This design was run with a modified .lib file in place of the original IHP SG13G2 PDK's. Gate delays, capacitances and power were changed (see the excerpt below), so these are not the results of the original IHP SG13G2. The PDK's .lef, .gds and wire RC files are unchanged.

==> src/rtl/bin_to_bcd_seq.sv <==
// Sequential 10-bit binary to 3-digit BCD converter (double dabble, one bit per cycle).
// Define BCD_SIGN_EN to treat bin_in as two's complement and report the sign on `negative`.
module bin_to_bcd_seq (
   input  logic       clk,
   input  logic       rst,
   input  logic       start,
   input  logic [9:0] bin_in,
   output logic       busy,
   output logic       done,
   output logic [3:0] out_ones,
   output logic [3:0] out_tens,
   output logic [3:0] out_huns,
   output logic       negative,
   output logic       ovf
);

   localparam int unsigned BIN_W = 10;
   localparam int unsigned DIG_W = 4;
   localparam int unsigned THO_W = 2;
   localparam int unsigned BCD_W = THO_W + 3 * DIG_W;
   localparam int unsigned CNT_W = 4;
   localparam logic [CNT_W-1:0] LAST_ITER = CNT_W'(BIN_W - 1);
   localparam logic [DIG_W-1:0] NINE      = DIG_W'(9);

   typedef enum logic [1:0] {S_IDLE, S_SHIFT, S_FIX, S_DONE} state_t;

   state_t             state_q, state_d;
   logic [CNT_W-1:0]   cnt_q, cnt_d;
   logic [BIN_W-1:0]   bin_q, bin_d;
   logic [BCD_W-1:0]   bcd_q, bcd_d;
   logic               sign_q, sign_d;
   logic               busy_q, busy_d;
   logic               done_q, done_d;
   logic [DIG_W-1:0]   ones_q, ones_d;
   logic [DIG_W-1:0]   tens_q, tens_d;
   logic [DIG_W-1:0]   huns_q, huns_d;
   logic               neg_q, neg_d;
   logic               ovf_q, ovf_d;

   logic [BIN_W-1:0]   mag_c;
   logic               sign_c;
   logic [BCD_W-1:0]   adj_c;

   // Magnitude and sign of the incoming value
   always_comb begin
`ifdef BCD_SIGN_EN
      sign_c = bin_in[BIN_W-1];
      mag_c  = sign_c ? (~bin_in + BIN_W'(1)) : bin_in;
`else
      sign_c = 1'b0;
      mag_c  = bin_in;
`endif
   end

   // Add-3 correction on the three low digits; the 2-bit thousands digit never reaches 5
   always_comb begin
      adj_c = bcd_q;
      for (int i = 0; i < 3; i++) begin
         if (bcd_q[i*DIG_W +: DIG_W] >= DIG_W'(5))
            adj_c[i*DIG_W +: DIG_W] = bcd_q[i*DIG_W +: DIG_W] + DIG_W'(3);
      end
   end

   always_ff @(posedge clk) begin
      if (rst) begin
         state_q <= S_IDLE;
         cnt_q   <= '0;
         bin_q   <= '0;
         bcd_q   <= '0;
         sign_q  <= 1'b0;
         busy_q  <= 1'b0;
         done_q  <= 1'b0;
         ones_q  <= '0;
         tens_q  <= '0;
         huns_q  <= '0;
         neg_q   <= 1'b0;
         ovf_q   <= 1'b0;
      end else begin
         state_q <= state_d;
         cnt_q   <= cnt_d;
         bin_q   <= bin_d;
         bcd_q   <= bcd_d;
         sign_q  <= sign_d;
         busy_q  <= busy_d;
         done_q  <= done_d;
         ones_q  <= ones_d;
         tens_q  <= tens_d;
         huns_q  <= huns_d;
         neg_q   <= neg_d;
         ovf_q   <= ovf_d;
      end
   end

   always_comb begin
      state_d = state_q;
      case (state_q)
         S_IDLE:  if (start) state_d = S_SHIFT;
         S_SHIFT: if (cnt_q == LAST_ITER) state_d = S_FIX;
         S_FIX:   state_d = S_DONE;
         S_DONE:  state_d = S_IDLE;
         default: state_d = S_IDLE;
      endcase
   end

   always_comb begin
      cnt_d  = cnt_q;
      bin_d  = bin_q;
      bcd_d  = bcd_q;
      sign_d = sign_q;
      ones_d = ones_q;
      tens_d = tens_q;
      huns_d = huns_q;
      neg_d  = neg_q;
      ovf_d  = ovf_q;
      busy_d = (state_d != S_IDLE);
      done_d = (state_d == S_DONE);
      case (state_q)
         S_IDLE: begin
            if (start) begin
               cnt_d  = '0;
               bin_d  = mag_c;
               bcd_d  = '0;
               sign_d = sign_c;
            end
         end
         S_SHIFT: begin
            bcd_d = {adj_c[BCD_W-2:0], bin_q[BIN_W-1]};
            bin_d = {bin_q[BIN_W-2:0], 1'b0};
            cnt_d = cnt_q + CNT_W'(1);
         end
         S_FIX: begin
            neg_d = sign_q;
            if (bcd_q[BCD_W-1 -: THO_W] != '0) begin
               huns_d = NINE;
               tens_d = NINE;
               ones_d = NINE;
               ovf_d  = 1'b1;
            end else begin
               huns_d = bcd_q[2*DIG_W +: DIG_W];
               tens_d = bcd_q[DIG_W +: DIG_W];
               ones_d = bcd_q[0 +: DIG_W];
               ovf_d  = 1'b0;
            end
         end
         default: ;
      endcase
   end

   assign busy     = busy_q;
   assign done     = done_q;
   assign out_ones = ones_q;
   assign out_tens = tens_q;
   assign out_huns = huns_q;
   assign negative = neg_q;
   assign ovf      = ovf_q;

endmodule

==> config.mk <==
export PLATFORM = ihp-sg13g2
export DESIGN_NAME = bin_to_bcd_seq
export DESIGN_NICKNAME = d
export VERILOG_FILES = /design/src/rtl/bin_to_bcd_seq.sv
export SDC_FILE = /design/constraint.sdc
export NUM_CORES = 1
export LEC_CHECK = 0
export ABC_AREA = 1
export BUFFER_PORTS_ARGS = -buffer_cell sg13g2_buf_2
export CAP_MARGIN = 10
export CORE_UTILIZATION = 30
export CTS_BUF_LIST = sg13g2_buf_4
export CTS_CLUSTER_DIAMETER = 40
export DETAILED_ROUTE_END_ITERATION = 8
export LIB_FILES = /design/modified/sg13g2_stdcell_typ_1p20V_25C.lib
export PLACE_DENSITY = 0.5
export SETUP_SLACK_MARGIN = 0.02
export SYNTH_ARGS = -nofsm -noshare
export SYNTH_HDL_FRONTEND = slang
export SYNTH_SLANG_ARGS = --single-unit
export TNS_END_PERCENT = 100
==> constraint.sdc <==
create_clock -name clk -period 1.85 [get_ports clk]
set_input_delay 0.555 -clock clk [delete_from_list [all_inputs] [get_ports clk]]
set_output_delay 0.555 -clock clk [all_outputs]
set_load 0.005 [all_outputs]
==> ihp-sg13g2_excerpts/config.mk <==
# Some lines of ihp-sg13g2/config.mk
# A value set with ?= is a default, which the design's own settings replace.
export DONT_USE_CELLS += \
sg13g2_lgcp_1 \
sg13g2_sighold \
sg13g2_slgcp_1 \
sg13g2_dfrbp_2
export MIN_ROUTING_LAYER    ?= Metal2
export MAX_ROUTING_LAYER    ?= Metal5
==> ihp-sg13g2_excerpts/tech.lef <==
# Some lines of ihp-sg13g2/lef/sg13g2_tech.lef
LAYER Metal1
  TYPE ROUTING ;
  DIRECTION HORIZONTAL ;
  PITCH 0.42 ;
  WIDTH 0.16 ;
END Metal1
LAYER Metal2
  TYPE ROUTING ;
  DIRECTION VERTICAL ;
  PITCH 0.48 ;
  WIDTH 0.20 ;
END Metal2
LAYER Metal3
  TYPE ROUTING ;
  DIRECTION HORIZONTAL ;
  PITCH 0.42 ;
  WIDTH 0.20 ;
END Metal3
LAYER Metal4
  TYPE ROUTING ;
  DIRECTION VERTICAL ;
  PITCH 0.48 ;
  WIDTH 0.20 ;
END Metal4
LAYER Metal5
  TYPE ROUTING ;
  DIRECTION HORIZONTAL ;
  PITCH 0.42 ;
  WIDTH 0.20 ;
END Metal5
# Some lines of ihp-sg13g2/lef/sg13g2_stdcell.lef
SITE CoreSite
  CLASS CORE ;
  SIZE 0.48 BY 3.78 ;
END CoreSite
==> ihp-sg13g2_excerpts/setRC.tcl <==
# Some lines of ihp-sg13g2/setRC.tcl
# Resistance in kohm and capacitance in pF, per um of wire. Final timing uses extracted values instead.
set_layer_rc -layer Metal2 -resistance 2.53519E-03 -capacitance 1.69121E-04
set_layer_rc -layer Metal3 -resistance 1.54329E-03 -capacitance 1.82832E-04
set_layer_rc -layer Metal4 -resistance 6.31424E-04 -capacitance 1.66454E-04
set_layer_rc -layer Metal5 -resistance 6.84051E-04 -capacitance 8.57431E-05
set_wire_rc -signal -resistance 2.07259E-03 -capacitance 1.73072E-04
set_wire_rc -clock -resistance 2.48603E-03 -capacitance 1.44812E-04
==> ihp-sg13g2_excerpts/modified/cells.lib <==
/* Modified .lib (not the original IHP SG13G2 values) */
/* Excerpt of the modified library that the flow read. Cells: for some kinds of gate, the type with
   the most instances after synthesis of the first run. Some cells of the worst setup path after
   layout of the first run are included. Some of that path's arcs have their delay table, with only
   the index points near the path's slews and loads. The other tables are samples, cut to their
   first index points. Everything else is left out. */
/* /design/modified/sg13g2_stdcell_typ_1p20V_25C.lib (modified) */
library (sg13g2_stdcell_typ_1p20V_25C) {
  delay_model : table_lookup;
  capacitive_load_unit (1,pf);
  leakage_power_unit : "1pW";
  time_unit : "1ns";
  voltage_unit : "1V";
  nom_voltage : 1.2;
  power_lut_template (POWER_7x7ds1) {
    variable_1 : input_transition_time;
    variable_2 : total_output_net_capacitance;
  }
  lu_table_template (TIMING_DELAY_7x7ds1) {
    variable_1 : input_net_transition;
    variable_2 : total_output_net_capacitance;
  }
  power_lut_template (passive_POWER_7x1ds1) {
    variable_1 : input_transition_time;
  }
  cell (sg13g2_a21oi_1) {
    area : 9.072;
    cell_leakage_power : 143.096;
    pin (Y) {
      direction : "output";
      function : "!((A1*A2)+B1)";
      timing () {
        related_pin : "A1";
        timing_sense : negative_unate;
        timing_type : combinational;
        cell_rise (TIMING_DELAY_7x7ds1) {
          index_1 ("0.0186, 0.0966, 0.174");
          index_2 ("0.001, 0.0234, 0.039");
          values ( \
            "0.0708344, 0.269842, 0.405791", \
            "0.109698, 0.318855, 0.455445", \
            "0.130972, 0.360063, 0.498391" \
          );
        }
      }
    }
    pin (A1) {
      direction : "input";
      capacitance : 0.00424963;
    }
    pin (A2) {
      direction : "input";
      capacitance : 0.00429978;
    }
    pin (B1) {
      direction : "input";
      capacitance : 0.00405839;
    }
  }
  cell (sg13g2_and3_1) {
    area : 12.7008;
    cell_leakage_power : 156.928;
    pin (X) {
      direction : "output";
      function : "(A*B*C)";
      timing () {
        related_pin : "A";
        timing_sense : positive_unate;
        timing_type : combinational;
        cell_rise (TIMING_DELAY_7x7ds1) {
          index_1 ("0.0186, 0.0966");
          index_2 ("0.001, 0.0234");
          values ( \
            "0.0997894, 0.183714", \
            "0.135087, 0.219578" \
          );
        }
      }
    }
    pin (A) {
      direction : "input";
      capacitance : 0.00245965;
    }
    pin (B) {
      direction : "input";
      capacitance : 0.00243898;
    }
    pin (C) {
      direction : "input";
      capacitance : 0.00244681;
    }
  }
  cell (sg13g2_buf_2) {
    area : 9.072;
    cell_leakage_power : 239.639;
    pin (X) {
      direction : "output";
      function : "A";
      timing () {
        related_pin : "A";
        timing_sense : positive_unate;
        timing_type : combinational;
        cell_rise (TIMING_DELAY_7x7ds1) {
          index_1 ("0.174, 0.3294, 0.6408");
          index_2 ("0.001, 0.0468, 0.078");
          values ( \
            "0.131861, 0.21328, 0.262319", \
            "0.171127, 0.257283, 0.305523", \
            "0.225049, 0.322279, 0.370012" \
          );
        }
      }
    }
    pin (A) {
      direction : "input";
      capacitance : 0.00293357;
    }
  }
  cell (sg13g2_dfrbpq_1) {
    area : 48.9888;
    cell_leakage_power : 627.935;
    pin (Q) {
      direction : "output";
      function : "IQ";
      timing () {
        related_pin : "CLK";
        timing_sense : non_unate;
        timing_type : rising_edge;
        cell_fall (TIMING_DELAY_7x7ds1) {
          index_1 ("0.0186, 0.0966, 0.174");
          index_2 ("0.001, 0.0234");
          values ( \
            "0.236056, 0.319951", \
            "0.293598, 0.377685", \
            "0.332281, 0.416324" \
          );
        }
      }
    }
    pin (CLK) {
      direction : "input";
      capacitance : 0.00396064;
      internal_power () {
        rise_power (passive_POWER_7x1ds1) {
          index_1 ("0.0186, 0.0966, 0.174");
          values ( \
            "0.010384, 0.0100209, 0.0100457" \
          );
        }
      }
    }
    pin (D) {
      direction : "input";
      capacitance : 0.00203006;
    }
    pin (RESET_B) {
      direction : "input";
      capacitance : 0.00727392;
    }
    ff (IQ,IQN) {
      clear : "RESET_B'";
      clocked_on : "CLK";
      next_state : "D";
    }
  }
  cell (sg13g2_inv_1) {
    area : 5.4432;
    cell_leakage_power : 77.4939;
    pin (Y) {
      direction : "output";
      function : "!(A)";
    }
    pin (A) {
      direction : "input";
      capacitance : 0.00329757;
    }
  }
  cell (sg13g2_inv_2) {
    area : 7.2576;
    pin (Y) {
      direction : "output";
      function : "!(A)";
      timing () {
        related_pin : "A";
        timing_sense : negative_unate;
        timing_type : combinational;
        cell_rise (TIMING_DELAY_7x7ds1) {
          index_1 ("0.0186, 0.0966, 0.174");
          index_2 ("0.001, 0.0468, 0.078");
          values ( \
            "0.025571, 0.120552, 0.182395", \
            "0.0481388, 0.181204, 0.245527", \
            "0.0590969, 0.22895, 0.300992" \
          );
        }
      }
    }
    pin (A) {
      direction : "input";
      capacitance : 0.00652611;
    }
  }
  cell (sg13g2_nand2_1) {
    area : 7.2576;
    cell_leakage_power : 68.2463;
    pin (Y) {
      direction : "output";
      function : "!(A*B)";
      timing () {
        related_pin : "A";
        timing_sense : negative_unate;
        timing_type : combinational;
        cell_fall (TIMING_DELAY_7x7ds1) {
          index_1 ("0.0186, 0.0966");
          index_2 ("0.001, 0.0234, 0.039");
          values ( \
            "0.0271344, 0.111728, 0.169095", \
            "0.0476381, 0.149039, 0.207159" \
          );
        }
      }
      internal_power () {
        related_pin : "B";
        rise_power (POWER_7x7ds1) {
          index_1 ("0.0186, 0.0966");
          index_2 ("0.001, 0.0234, 0.039");
          values ( \
            "0.00239769, 0.00257904, 0.0025487", \
            "0.00221017, 0.00241171, 0.0024181" \
          );
        }
      }
    }
    pin (A) {
      direction : "input";
      capacitance : 0.00372285;
    }
    pin (B) {
      direction : "input";
      capacitance : 0.00384177;
    }
  }
  cell (sg13g2_nor2_1) {
    area : 7.2576;
    cell_leakage_power : 58.8757;
    pin (Y) {
      direction : "output";
      function : "!(A+B)";
      timing () {
        related_pin : "B";
        timing_sense : negative_unate;
        timing_type : combinational;
        cell_rise (TIMING_DELAY_7x7ds1) {
          index_1 ("0.0186, 0.0966, 0.174");
          index_2 ("0.039, 0.0648");
          values ( \
            "0.288934, 0.454925", \
            "0.328587, 0.495217", \
            "0.36728, 0.533831" \
          );
        }
      }
    }
    pin (A) {
      direction : "input";
      capacitance : 0.00416573;
    }
    pin (B) {
      direction : "input";
      capacitance : 0.00399911;
    }
  }
  cell (sg13g2_o21ai_1) {
    area : 9.072;
    cell_leakage_power : 82.316;
    pin (Y) {
      direction : "output";
      function : "!((A1+A2)*B1)";
      timing () {
        related_pin : "A1";
        timing_sense : negative_unate;
        timing_type : combinational;
        cell_rise (TIMING_DELAY_7x7ds1) {
          index_1 ("0.0186, 0.0966, 0.174");
          index_2 ("0.001, 0.0234, 0.039");
          values ( \
            "0.0648363, 0.216918, 0.321054", \
            "0.0924879, 0.248351, 0.352762", \
            "0.110467, 0.275252, 0.380045" \
          );
        }
      }
      internal_power () {
        related_pin : "B1";
        rise_power (POWER_7x7ds1) {
          index_1 ("0.0186, 0.0966");
          index_2 ("0.001, 0.0234, 0.039");
          values ( \
            "0.00182971, 0.00238457, 0.00237633", \
            "0.00166401, 0.00212956, 0.00217166" \
          );
        }
      }
    }
    pin (A1) {
      direction : "input";
      capacitance : 0.00404586;
    }
    pin (A2) {
      direction : "input";
      capacitance : 0.00400872;
    }
    pin (B1) {
      direction : "input";
      capacitance : 0.00385156;
    }
  }
  cell (sg13g2_tiehi) {
    area : 7.2576;
    cell_leakage_power : 48.7755;
    pin (L_HI) {
      direction : "output";
      function : "1";
    }
  }
}
The following results are with the modified .lib, not the original.
=== Yosys cells after proc, flatten, opt, wreduce, memory -nomap -nowiden ===
Index checks and enable logic that the tools add are counted.
W data, S select, Z words.

* $add $sub $neg: 4
* Multiply operators: 0
* Div/mod/pow operators: 0
* Magnitude comparators: 3
* Equality and inequality tests: 6
* Shifts and indexed selects: 0
* Mux-type cells: 16
* Bitwise gates (word level): 0
* Reduce and logical (&&, ||, !) cells: 5

{| class="wikitable"
|+ Operators with widths
! operator !! number
|-
| $mux W4 || 7
|-
| $pmux W14 S2 || 1
|-
| $pmux W10 S2 || 1
|-
| $mux W14 || 1
|-
| $add A4 B2 Y4 const B || 3
|-
| $ge A4 B3 Y1 const B || 3
|-
| $mux W10 || 1
|-
| $pmux W2 S4 || 1
|-
| $pmux W4 S2 || 1
|-
| $eq A2 B2 Y1 const B || 3
|-
| $reduce_bool A2 Y1 || 3
|-
| $add A4 B1 Y4 const B || 1
|-
| $eq A4 B4 Y1 const B || 1
|-
| $mux W2 || 2
|-
| $eq A2 B1 Y1 const B || 1
|-
| $logic_not A2 Y1 || 1
|-
| $ne A2 B2 Y1 const B || 1
|-
| $reduce_and A2 Y1 || 1
|-
| $mux W1 || 1
|}

* Flip-flop bits (word level): 45
* Bits in latches: 0
* Bits in writable memories: 0
* Bits in read-only memories: 0
* Bits of input ports: 13
* Output and inout bits: 16
* Word-level logic and storage cells: 44
* Memories: 0

=== Depth between registers and ports, before layout ===
Gate-level depths: netlist of the first run.

* Depth after elaboration: 4
* Mapped depth: 10
* Depth with buffers taken out: 10

=== Worst setup path after synthesis of the first run ===
No wires, ideal clock.

* Path type: input to register
* From: in rst
* To: reg bcd_q[11]
* Setup time: 0.198 ns
* Arrival: 1.165 ns
* Data required time: 1.652 ns
* Path slack: 0.487 ns
* Stages on the path: 5
* Buffers on the path: 2
* Path through: buf_2 -> nor2_2 -> buf_1 -> nand3_1 -> o21ai_1

{| class="wikitable"
|+ RTL lines
! what !! RTL line !! RTL
|-
| from (decl) || 5 || <nowiki>input logic rst,</nowiki>
|-
| to (signal assigned) || 69 || <nowiki>bcd_q <= '0;</nowiki>
|-
| to (signal assigned) || 82 || <nowiki>bcd_q <= bcd_d;</nowiki>
|-
| to (decl) || 30 || <nowiki>logic [BCD_W-1:0] bcd_q, bcd_d;</nowiki>
|}

=== Final worst setup path of the first run ===
* From: reg state_q[1]
* To: reg bin_q[9]

* Cells in the longest elaborated chain, start to end: 3
* Elaborated cells on any way between the ends: 6
* Those cells by class: eq/ne: 2; mux: 1; reduce/logical: 3

{| class="wikitable"
|+ Ends and longest elaborated chain
! what !! RTL line !! RTL
|-
| from (decl) || 27 || <nowiki>state_t state_q, state_d;</nowiki>
|-
| from (signal assigned) || 79 || <nowiki>state_q <= state_d;</nowiki>
|-
| $eq A2 B1 Y1 / $logic_not A2 Y1 (equally long branches) || 117 || <nowiki>case (state_q)</nowiki>
|-
| $reduce_bool A2 Y1 (no line) / $ne A2 B2 Y1 (equally long branches) || - ||
|-
| $reduce_and A2 Y1 (no line) || - ||
|-
| to (signal assigned) || 81 || <nowiki>bin_q <= bin_d;</nowiki>
|-
| to (decl) || 29 || <nowiki>logic [BIN_W-1:0] bin_q, bin_d;</nowiki>
|}

Several ways; a longest one is shown, not always the timed one.
A chain may end at the register's enable or synchronous reset.

=== The excerpt's cells in the synthesized netlist of the first run ===
{| class="wikitable"
|+ Instances and area
! cell type !! number !! area of all instances (sq um)
|-
| nand2_1 || 89 || 645.9
|-
| dfrbpq_1 || 45 || 2204.5
|-
| inv_1 || 45 || 244.9
|-
| o21ai_1 || 33 || 299.4
|-
| a21oi_1 || 8 || 72.6
|-
| buf_2 || 6 || 54.4
|-
| nor2_1 || 6 || 43.5
|-
| and3_1 || 1 || 12.7
|-
| inv_2 || 1 || 7.3
|-
| tiehi || 1 || 7.3
|-
| other types (11) || 49 || 459.0
|-
| all cells || 284 || 4051.5
|}

=== Cell delays on the worst setup path of the routed design of the first run ===
Extracted parasitics: loads include the wires, and delays are computed at the effective capacitance, not at the whole load.

* Path type: register to register
* Clock arrival at the launching flip-flop: 0.2747 ns

{| class="wikitable"
|+ Arc by arc
! cell type !! arc !! edges !! wire delay to the input (ns) !! input slew (ns) !! load (pF) !! cell delay (ns) !! arrival at the output (ns)
|-
| dfrbpq_1 || CLK -> Q || rise -> fall || 0.0000 || 0.0600 || 0.0229 || 0.3486 || 0.6233
|-
| inv_2 || A -> Y || fall -> rise || 0.0002 || 0.1177 || 0.0120 || 0.0854 || 0.7089
|-
| nand2_1 || A -> Y || rise -> fall || 0.0000 || 0.0672 || 0.0139 || 0.0947 || 0.8036
|-
| nor2_1 || B -> Y || fall -> rise || 0.0001 || 0.0851 || 0.0418 || 0.3401 || 1.1439
|-
| buf_2 || A -> X || rise -> rise || 0.0011 || 0.3966 || 0.0231 || 0.2254 || 1.3704
|-
| nand2_1 || A -> Y || rise -> fall || 0.0001 || 0.0754 || 0.0067 || 0.0668 || 1.4373
|-
| nand3_1 || C -> Y || fall -> rise || 0.0001 || 0.0517 || 0.0043 || 0.0491 || 1.4865
|-
| nand2_1 || A -> Y || rise -> fall || 0.0000 || 0.0385 || 0.0036 || 0.0428 || 1.5293
|-
| inv_1 || A -> Y || fall -> rise || 0.0000 || 0.0490 || 0.0025 || 0.0472 || 1.5766
|}

* Arrival: 1.5766 ns
* Data required time: 1.9544 ns
* Path slack: 0.3778 ns

The following results are with the modified .lib, not the original.
==> results.tsv, run 1 <==
stage	metric	value	unit
synth	count leader, synth	nand2_1	
timing	RSZ-0062 raised after global routing	no	
worst_setup_path	slowest stage delay, CP	0.35	ns
worst_setup_path	Crit Path Category	reg2reg	
cts	CTS Sinks	45	
floorplan	Initial Util	30.89	%
global_route	antenna violations before repair	0	
worst_setup_path	crit path buf inv count	3	
synth	#FFs+latches synth	45	
flow_run	Max-Cap Viols	0	
synth	syn_area_per_cell	14.27	sq um
cts	cts hold-fix bufs	0	
cts	clk slew on worst S/H paths	0.06	ns
worst_setup_path	CP cell instances	inv_2 > nand2_1 > nor2_1 > buf_2 > nand2_1 > nand3_1 > nand2_1 > inv_1	
power_and_ir_drop	Power Density	402.6	nW/um^2
drt	Avg WL per Cell	18.16	um
timing	max-fanout violation count	0	
worst_setup_path	slowest CP cell	dfrbpq_1	
placed_design	DPL Wire Length	5179	um
power_and_ir_drop	peak supply drop	4.626	mV
min_path	Hold Crit Class	reg2reg	
synth	main flop type after synthesis	dfrbpq_1	
timing	crit share post-route	79.58	%
cells_and_area	Diodes inserted	0	
synth	share of the synthesized area in the top cell type	54.41	%
timing	Finish-stage setup viols	0	
floorplan	Die Wd	151.2	um
synth	Synth top cells by count	nand2_1 (89), dfrbpq_1 (45), inv_1 (45)	
timing	Slew Limit Fails	0	
timing	Hold Vio Cnt, Final	0	
drt	via count	1799	
worst_setup_path	r2r setup slk	0.38	ns
cts	insertion delay to the later sink of the worst-skew pair	0.28	ns
timing	worst slew pin tran	0.3966	ns
drt	remaining antenna violation count	0	
drt	WL final	6738	um
drt	mean number of vias per cell	4.849	
placed_design	Post-Place Cells	359	
synth	main area contributors after synthesis	dfrbpq_1 (54%), nand2_1 (16%), o21ai_1 (7.4%)	
worst_setup_path	crit path DAT	1.58	ns
cts	Num CTS Buffers	9	
cells_and_area	area grow syn2layout	19.21	%
cells_and_area	Post-Layout Cell Count	371	
floorplan	die area	22860	sq um
synth	post-synthesis sequential area ratio	54.41	%
synth	Synth Cell Area	4052	sq um
worst_setup_path	CP most frequent cell	nand2_1	
worst_setup_path	CP max FO	7	
timing	fin crit period	1.472	ns
global_route	Tot GR Track Use	4.242	%
synth	Cell variety after synth	21	
global_route	grt ovf	0	
cts	CTS root buffer	buf_4	
power_and_ir_drop	leakage power	454.5	nW
worst_setup_path	Setup crit end kind	flop	
timing	Final TNS setup	0	ns
cts	clk buf depth	2	
global_route	maximum number of pins on one net before global-route repair	9	
floorplan	n_taps	0	
placed_design	global placer's final weighted congestion	0.4736	
floorplan	Die Y	151.2	um
synth	Syn Inst Count	284	
placed_design	IO buf count	27	
synth	Yosys top cell by area	dfrbpq_1	
cts	htree depth	3	
cells_and_area	fin nets	383	
cts	Post CTS Setup Buffer Count	0	
global_route	vias in the first global route	1934	
worst_setup_path	Worst setup SP type	flop	
timing	Slew HR	84.18	%
status	status	finished, final reports clean	
global_route	first-pass GRT wire length	11010	um
floorplan	Site Rows	30	
drt	# DRC	0	
drt	Initial DRC Count	82	
timing	worst clock skew	0.009867	ns
timing	Peak Freq	0.6793	GHz
worst_setup_path	top cell family by delay on the critical path	simple AND/OR/NAND/NOR gates	
floorplan	core box area	13120	sq um
drt	drt pass-1 iters	4	
floorplan	number of I/O pins	29	
worst_setup_path	WP data required	1.95	ns
cts	post-cts sizing count	0	
synth	Synthesis Warnings	1	
cts	CTS tree	built	
cells_and_area	layout cell share with drive strength beyond 1	14.02	%
[report_power, final]
group | switching (mW) | internal (mW)
logic | 0.0801 | 0.0409
registers | 0.0116 | 1.26
clock network | 0.278 | 0.278
total | 0.370 | 1.57
[worst paths after layout]
kind | startpoint | end | cells past startpoint
hold / removal | bcd_q[12] | bcd_q[13] | 2
setup reg to reg | state_q[1] | bin_q[9] | 8
setup / recovery | state_q[1] | bin_q[9] | 8
hold reg to reg | bcd_q[12] | bcd_q[13] | 2
[worst min-delay path: stages, from the launching register on]
cell,delay (ns)
dfrbpq_1,0.29
nand2_1,0.05
o21ai_1,0.05
[area by class of cell]
type / instances / area [sq um]
Tie cell: 46 / 333.8
Clock buffer: 12 / 174.2
Multi-Input combinational cell: 179 / 1468
Sequential cell: 45 / 2205
Fill cell: 911 / 8288
Inverter: 48 / 274.0
Timing Repair Buffer: 41 / 375.6
[through the flow]
stage                     setup WS [ns]  total power [mW]  cell area, sq um  hold slack (ns)  utilization [%]
after CTS                        0.3391             1.968              4830           0.4361            36.82
final                            0.3779             1.944              4830           0.4361            36.82
after detailed placement         0.1571             1.411              4656           0.4104            35.49
after global placement           0.1993             1.411              4656           0.4084            35.49
after floorplan                  0.4874             1.373              4371           0.3853                -
after global routing             0.2053             2.022              4830           0.4624            36.82
[placed cells by master (no fill, tap or decap)]
cell,Yosys,routed
nand2_1,89,89
inv_1,45,45
dfrbpq_1,45,45
tiehi,1,45
o21ai_1,33,33
buf_2,6,30
nand3_1,28,28
buf_4,1,13
buf_1,3,9
a21oi_1,8,8
nor2_1,6,6
nand2b_1,6,6
nor2_2,3,3
nand2_2,2,2
inv_4,2,2
inv_2,1,1
a22oi_1,1,1
nor2b_1,1,1
nand4_1,1,1
and3_1,1,1
tielo,1,1
buf_8,0,1
[cells by family (layout without fill, tap and decap cells)]
| logic type | count (synthesis) | count (layout) | synth area share (%) |
|---|---|---|---|
| AND/OR/NAND/NOR | 137 | 137 | 26.78 |
| flip-flops | 45 | 45 | 54.41 |
| buffers and inverters | 58 | 101 | 9.001 |
| other | 2 | 46 | 0.3583 |
| AO/OA/AOI/OAI | 42 | 42 | 9.448 |
[sequential cells by signal (all words and copies together), names as in the netlist]
| register | flops |
|---|---|
| bcd_q | 14 |
| bin_q | 10 |
| busy | 1 |
| cnt_q | 4 |
| done | 1 |
| out_huns | 4 |
| out_ones | 4 |
| out_tens | 4 |
| ovf | 1 |
| state_q | 2 |
[layer usage]
layer,routed length (um),global-route usage [%],vias up
Metal1,-,-,1039
Metal2,3377,9.778,749
Metal3,3311,7.441,11
Metal4,48,0,0
Metal5,0,0,-
No activity file was read; power rests on OpenSTA's default activity.
==> inputs of run 2 (changes only) <==
Settings changed: ABC_AREA 1 to 0, PLACE_DENSITY 0.5 to 0.52.
Clock period 1.85 ns to 1.3 ns, I/O delays scaled along.
The following results are with the modified .lib, not the original.
==> results.tsv, run 2 <==
stage	metric	value	unit	change
synth	main area contributors after synthesis	dfrbpq_1 (57%), o21ai_1 (6.3%), nor2_1 (5.8%)		was dfrbpq_1 (54%), nand2_1 (16%), o21ai_1 (7.4%)
cells_and_area	fill cell instance count of the final layout	800		was 911
synth	syn_area_per_cell	16.99	sq um	was 14.27 sq um
timing	Peak Freq	0.8080	GHz	was 0.6793 GHz
synth	XOR/XNOR share of the synthesized area	1.124	%	was 0%
worst_setup_path	Worst setup SP type	flop		unchanged
cts	CTS root buffer	buf_4		unchanged
synth	Cell variety after synth	30		was 21
worst_setup_path	end of the critical path	state_q[0]		was bin_q[9]
worst_setup_path	CP max FO	7		unchanged
cells_and_area	Reg with most FFs	bcd_q		unchanged
placed_design	DPL Wire Length	5254	um	was 5179 um
cts	insertion delay to the later sink of the worst-skew pair	0.28	ns	about the same
cells_and_area	area grow syn2layout	27.40	%	was 19.21%
power_and_ir_drop	total power	2.790	mW	was 1.944 mW
cts	htree depth	3		unchanged
placed_design	IO buf count	27		unchanged
placed_design	global placer's final weighted congestion	0.4568		was 0.4736
cts	clk buf depth	2		unchanged
worst_setup_path	RR Endpoint	state_q[0]		was bin_q[9]
floorplan	Die Y	148.6	um	was 151.2 um
global_route	maximum number of pins on one net before global-route repair	9		unchanged
synth	Synthesis Warnings	1		unchanged
timing	Finish-stage setup viols	0		unchanged
power_and_ir_drop	leakage power	425.8	nW	was 454.5 nW
worst_setup_path	slowest CP cell	dfrbpq_2		was dfrbpq_1
cts	CTS Sinks	45		unchanged
floorplan	Initial Util	31.20	%	was 30.89%
synth	Yosys top cell by area	dfrbpq_1		unchanged
floorplan	Die Wd	148.6	um	was 151.2 um
drt	# DRC	0		unchanged
worst_setup_path	Crit Path Category	reg2reg		unchanged
cells_and_area	Final Util	39.74	%	was 36.82%
cells_and_area	most frequent cells in the layout	tiehi (45), dfrbpq_1 (43), buf_2 (33)		was nand2_1 (89), inv_1 (45), dfrbpq_1 (45), tiehi (45), o21ai_1 (33)
timing	crit share post-route	95.21	%	was 79.58%
cells_and_area	leading cell type in the layout, fill and taps excluded	tiehi		was nand2_1
cts	Num CTS Buffers	9		unchanged
worst_setup_path	R2R Path Start	state_q[0]		was state_q[1]
timing	worst clock skew	0.005187	ns	was 0.009867 ns
worst_setup_path	slowest stage delay, CP	0.36	ns	was 0.35 ns
cells_and_area	Largest regs	bcd_q (14), bin_q (10)		unchanged
synth	#FFs+latches synth	45		unchanged
timing	worst setup margin	0.06231	ns	was 0.3779 ns
cells_and_area	Multi-input gate area	1468	sq um	unchanged
drt	remaining antenna violation count	0		unchanged
synth	largest family of logic cells by synthesized area	simple AND/OR/NAND/NOR gates		unchanged
status	status	finished, final reports clean		unchanged
cts	clk slew on worst S/H paths	0.06	ns	about the same
placed_design	Placed Area	4665	sq um	was 4656 sq um
drt	drt pass-1 iters	4		unchanged
cells_and_area	Storage cell area	2208	sq um	was 2205 sq um
timing	Slew Limit Fails	0		unchanged
flow_run	Max-Cap Viols	0		unchanged
drt	mean number of vias per cell	5.345		was 4.849
worst_setup_path	WP depth	4		was 8
cells_and_area	fin nets	354		was 383
timing	Hold Vio Cnt, Final	0		unchanged
global_route	Tot GR Track Use	4.600	%	was 4.242%
cts	CTS tree	built		unchanged
worst_setup_path	crit path DAT	1.30	ns	was 1.58 ns
power_and_ir_drop	peak supply drop	4.423	mV	was 4.626 mV
synth	post-synthesis mux area share	0.4685	%	was 0%
synth	Synth Cell Area	3874	sq um	was 4052 sq um
worst_setup_path	top cell family by delay on the critical path	flip-flops		was simple AND/OR/NAND/NOR gates
synth	simple-gate share of the synthesized area	18.22	%	was 26.78%
cells_and_area	layout cell share with drive strength beyond 1	19.30	%	was 14.02%
drt	Avg WL per Cell	20.72	um	was 18.16 um
floorplan	n_taps	0		unchanged
timing	worst slew pin tran	0.2532	ns	was 0.3966 ns
synth	Syn Inst Count	228		was 284
cells_and_area	Diodes inserted	0		unchanged
placed_design	pre-CTS setup slack	-0.07069	ns	was 0.1571 ns
global_route	vias in the first global route	1909		was 1,934
synth	count leader, synth	dfrbpq_1		was nand2_1
worst_setup_path	FF-to-FF path depth	4		was 8
worst_setup_path	CP cell instances	buf_1 > nand2_1 > a21o_1 > a21oi_1		was inv_2 > nand2_1 > nor2_1 > buf_2 > nand2_1 > nand3_1 > nand2_1 > inv_1
min_path	Hold Crit Class	in2reg		was reg2reg
worst_setup_path	r2r setup slk	0.06	ns	was 0.38 ns
timing	fin crit period	1.238	ns	was 1.472 ns
floorplan	Site Rows	29		was 30
timing	max-fanout violation count	0		unchanged
global_route	first-pass GRT wire length	11410	um	was 11,010 um
worst_setup_path	WP data required	1.37	ns	was 1.95 ns
floorplan	die area	22090	sq um	was 22,860 sq um
power_and_ir_drop	Power Density	565.4	nW/um^2	was 402.6 nW/um^2
timing	Final TNS setup	0	ns	unchanged
global_route	antenna violations before repair	0		unchanged
synth	post-synthesis sequential area ratio	56.92	%	was 54.41%
worst_setup_path	crit path buf inv count	1		was 3
synth	Synth top cells by count	dfrbpq_1 (45), nor2_1 (31), o21ai_1 (27)		was nand2_1 (89), dfrbpq_1 (45), inv_1 (45)
synth	share of the synthesized area in the top cell type	56.92	%	was 54.41%
cells_and_area	max reg flops	14		unchanged
drt	WL final	7086	um	was 6738 um
drt	Initial DRC Count	69		was 82
synth	main flop type after synthesis	dfrbpq_1		unchanged
global_route	grt ovf	0		unchanged
cells_and_area	finished layout cell area	4935	sq um	was 4830 sq um
worst_setup_path	CP Launch Point	state_q[0]		was state_q[1]
worst_setup_path	Setup crit end kind	flop		unchanged
timing	RSZ-0062 raised after global routing	yes		was no
floorplan	core box area	12420	sq um	was 13,120 sq um
synth	compound-cell area share of the yosys netlist	17.36	%	was 9.448%
timing	Slew HR	89.90	%	was 84.18%
floorplan	number of I/O pins	29		unchanged
drt	via count	1828		was 1,799
## run 2: cell types whose count changed in the layout (fill, tap and decap cells not counted), moves of 4 or more
cell / change
buf_1: +18
nor2_1: +25
a22oi_1: +16
buf_4: +4
nand2_1: -73
inv_1: -30
a221oi_1: +8
o21ai_1: -6
nor3_1: +6
nand3_1: -23
or2_1: +5
## run 2: worst min path at each step
stage                         start  endpoint  slack [ns]  cells after the start
after floorplan            bin_q[3]  bin_q[3]        0.38                      2
after global placement     bin_q[5]  bin_q[5]        0.40                      2
after detailed placement   bin_q[5]  bin_q[5]        0.40                      2
after CTS                 bin_in[5]  bin_q[5]        0.40                      3
after global routing      bin_in[3]  bin_q[3]        0.41                      3
final                     bin_in[5]  bin_q[5]        0.42                      3
## run 2: metal layers
metal   wire length [um]  GRT usage [%]  vias up
Metal5                 0              0        -
Metal3              3345          7.993        6
Metal4                23              0        0
Metal1                 -              -     1011
Metal2              3717          10.67      811
## run 2: logic make-up (layout without fill, tap and decap cells)
| family | count (synthesis) | in the layout |
|---|---|---|
| AND/OR/NAND/NOR | 85 | 85 |
| AO/OA/AOI/OAI | 65 | 65 |
| flip-flops | 45 | 45 |
| buffers and inverters | 27 | 97 |
| XOR/XNOR | 3 | 3 |
| other | 2 | 46 |
| multiplexers | 1 | 1 |
## run 2: worst min-delay path, cell delays in order
cell and delay, ns:
buf_2 0.06, a22oi_1 0.12, o21ai_1 0.08
## run 2: layout make-up
| cell class | instances | share of cell area [%] |
|---|---|---|
| flip-flops and latches | 45 | 44.74 |
| clock buffers | 12 | 3.529 |
| repair buffers | 69 | 13.42 |
| inverters | 16 | 1.801 |
| tie cells | 46 | 6.765 |
| multi-input cells | 154 | 29.74 |
## run 2: per-stage QoR
stage	std cells	hold slack, ns
6_report	342	0.4155
5_1_grt	342	0.4147
4_1_cts	339	0.4039
3_5_place_dp	326	0.4006
3_3_place_gp	326	0.3963
2_1_floorplan	272	0.3774
## run 2: where the power goes
group	switching, mW	internal (mW)
Sequential	0.0169	1.79
Combinational	0.114	0.0857
Clock	0.387	0.395
## run 2: what timing repair did
item / 4_1_cts / 5_1_grt
hold endpoints to repair: 0 / 0
gates resized for setup: 1 / 13
hold buffers: 0 / 0
setup buffers: 1 / 3
pin swaps: 1 / 5
setup endpoints to repair: 20 / 35
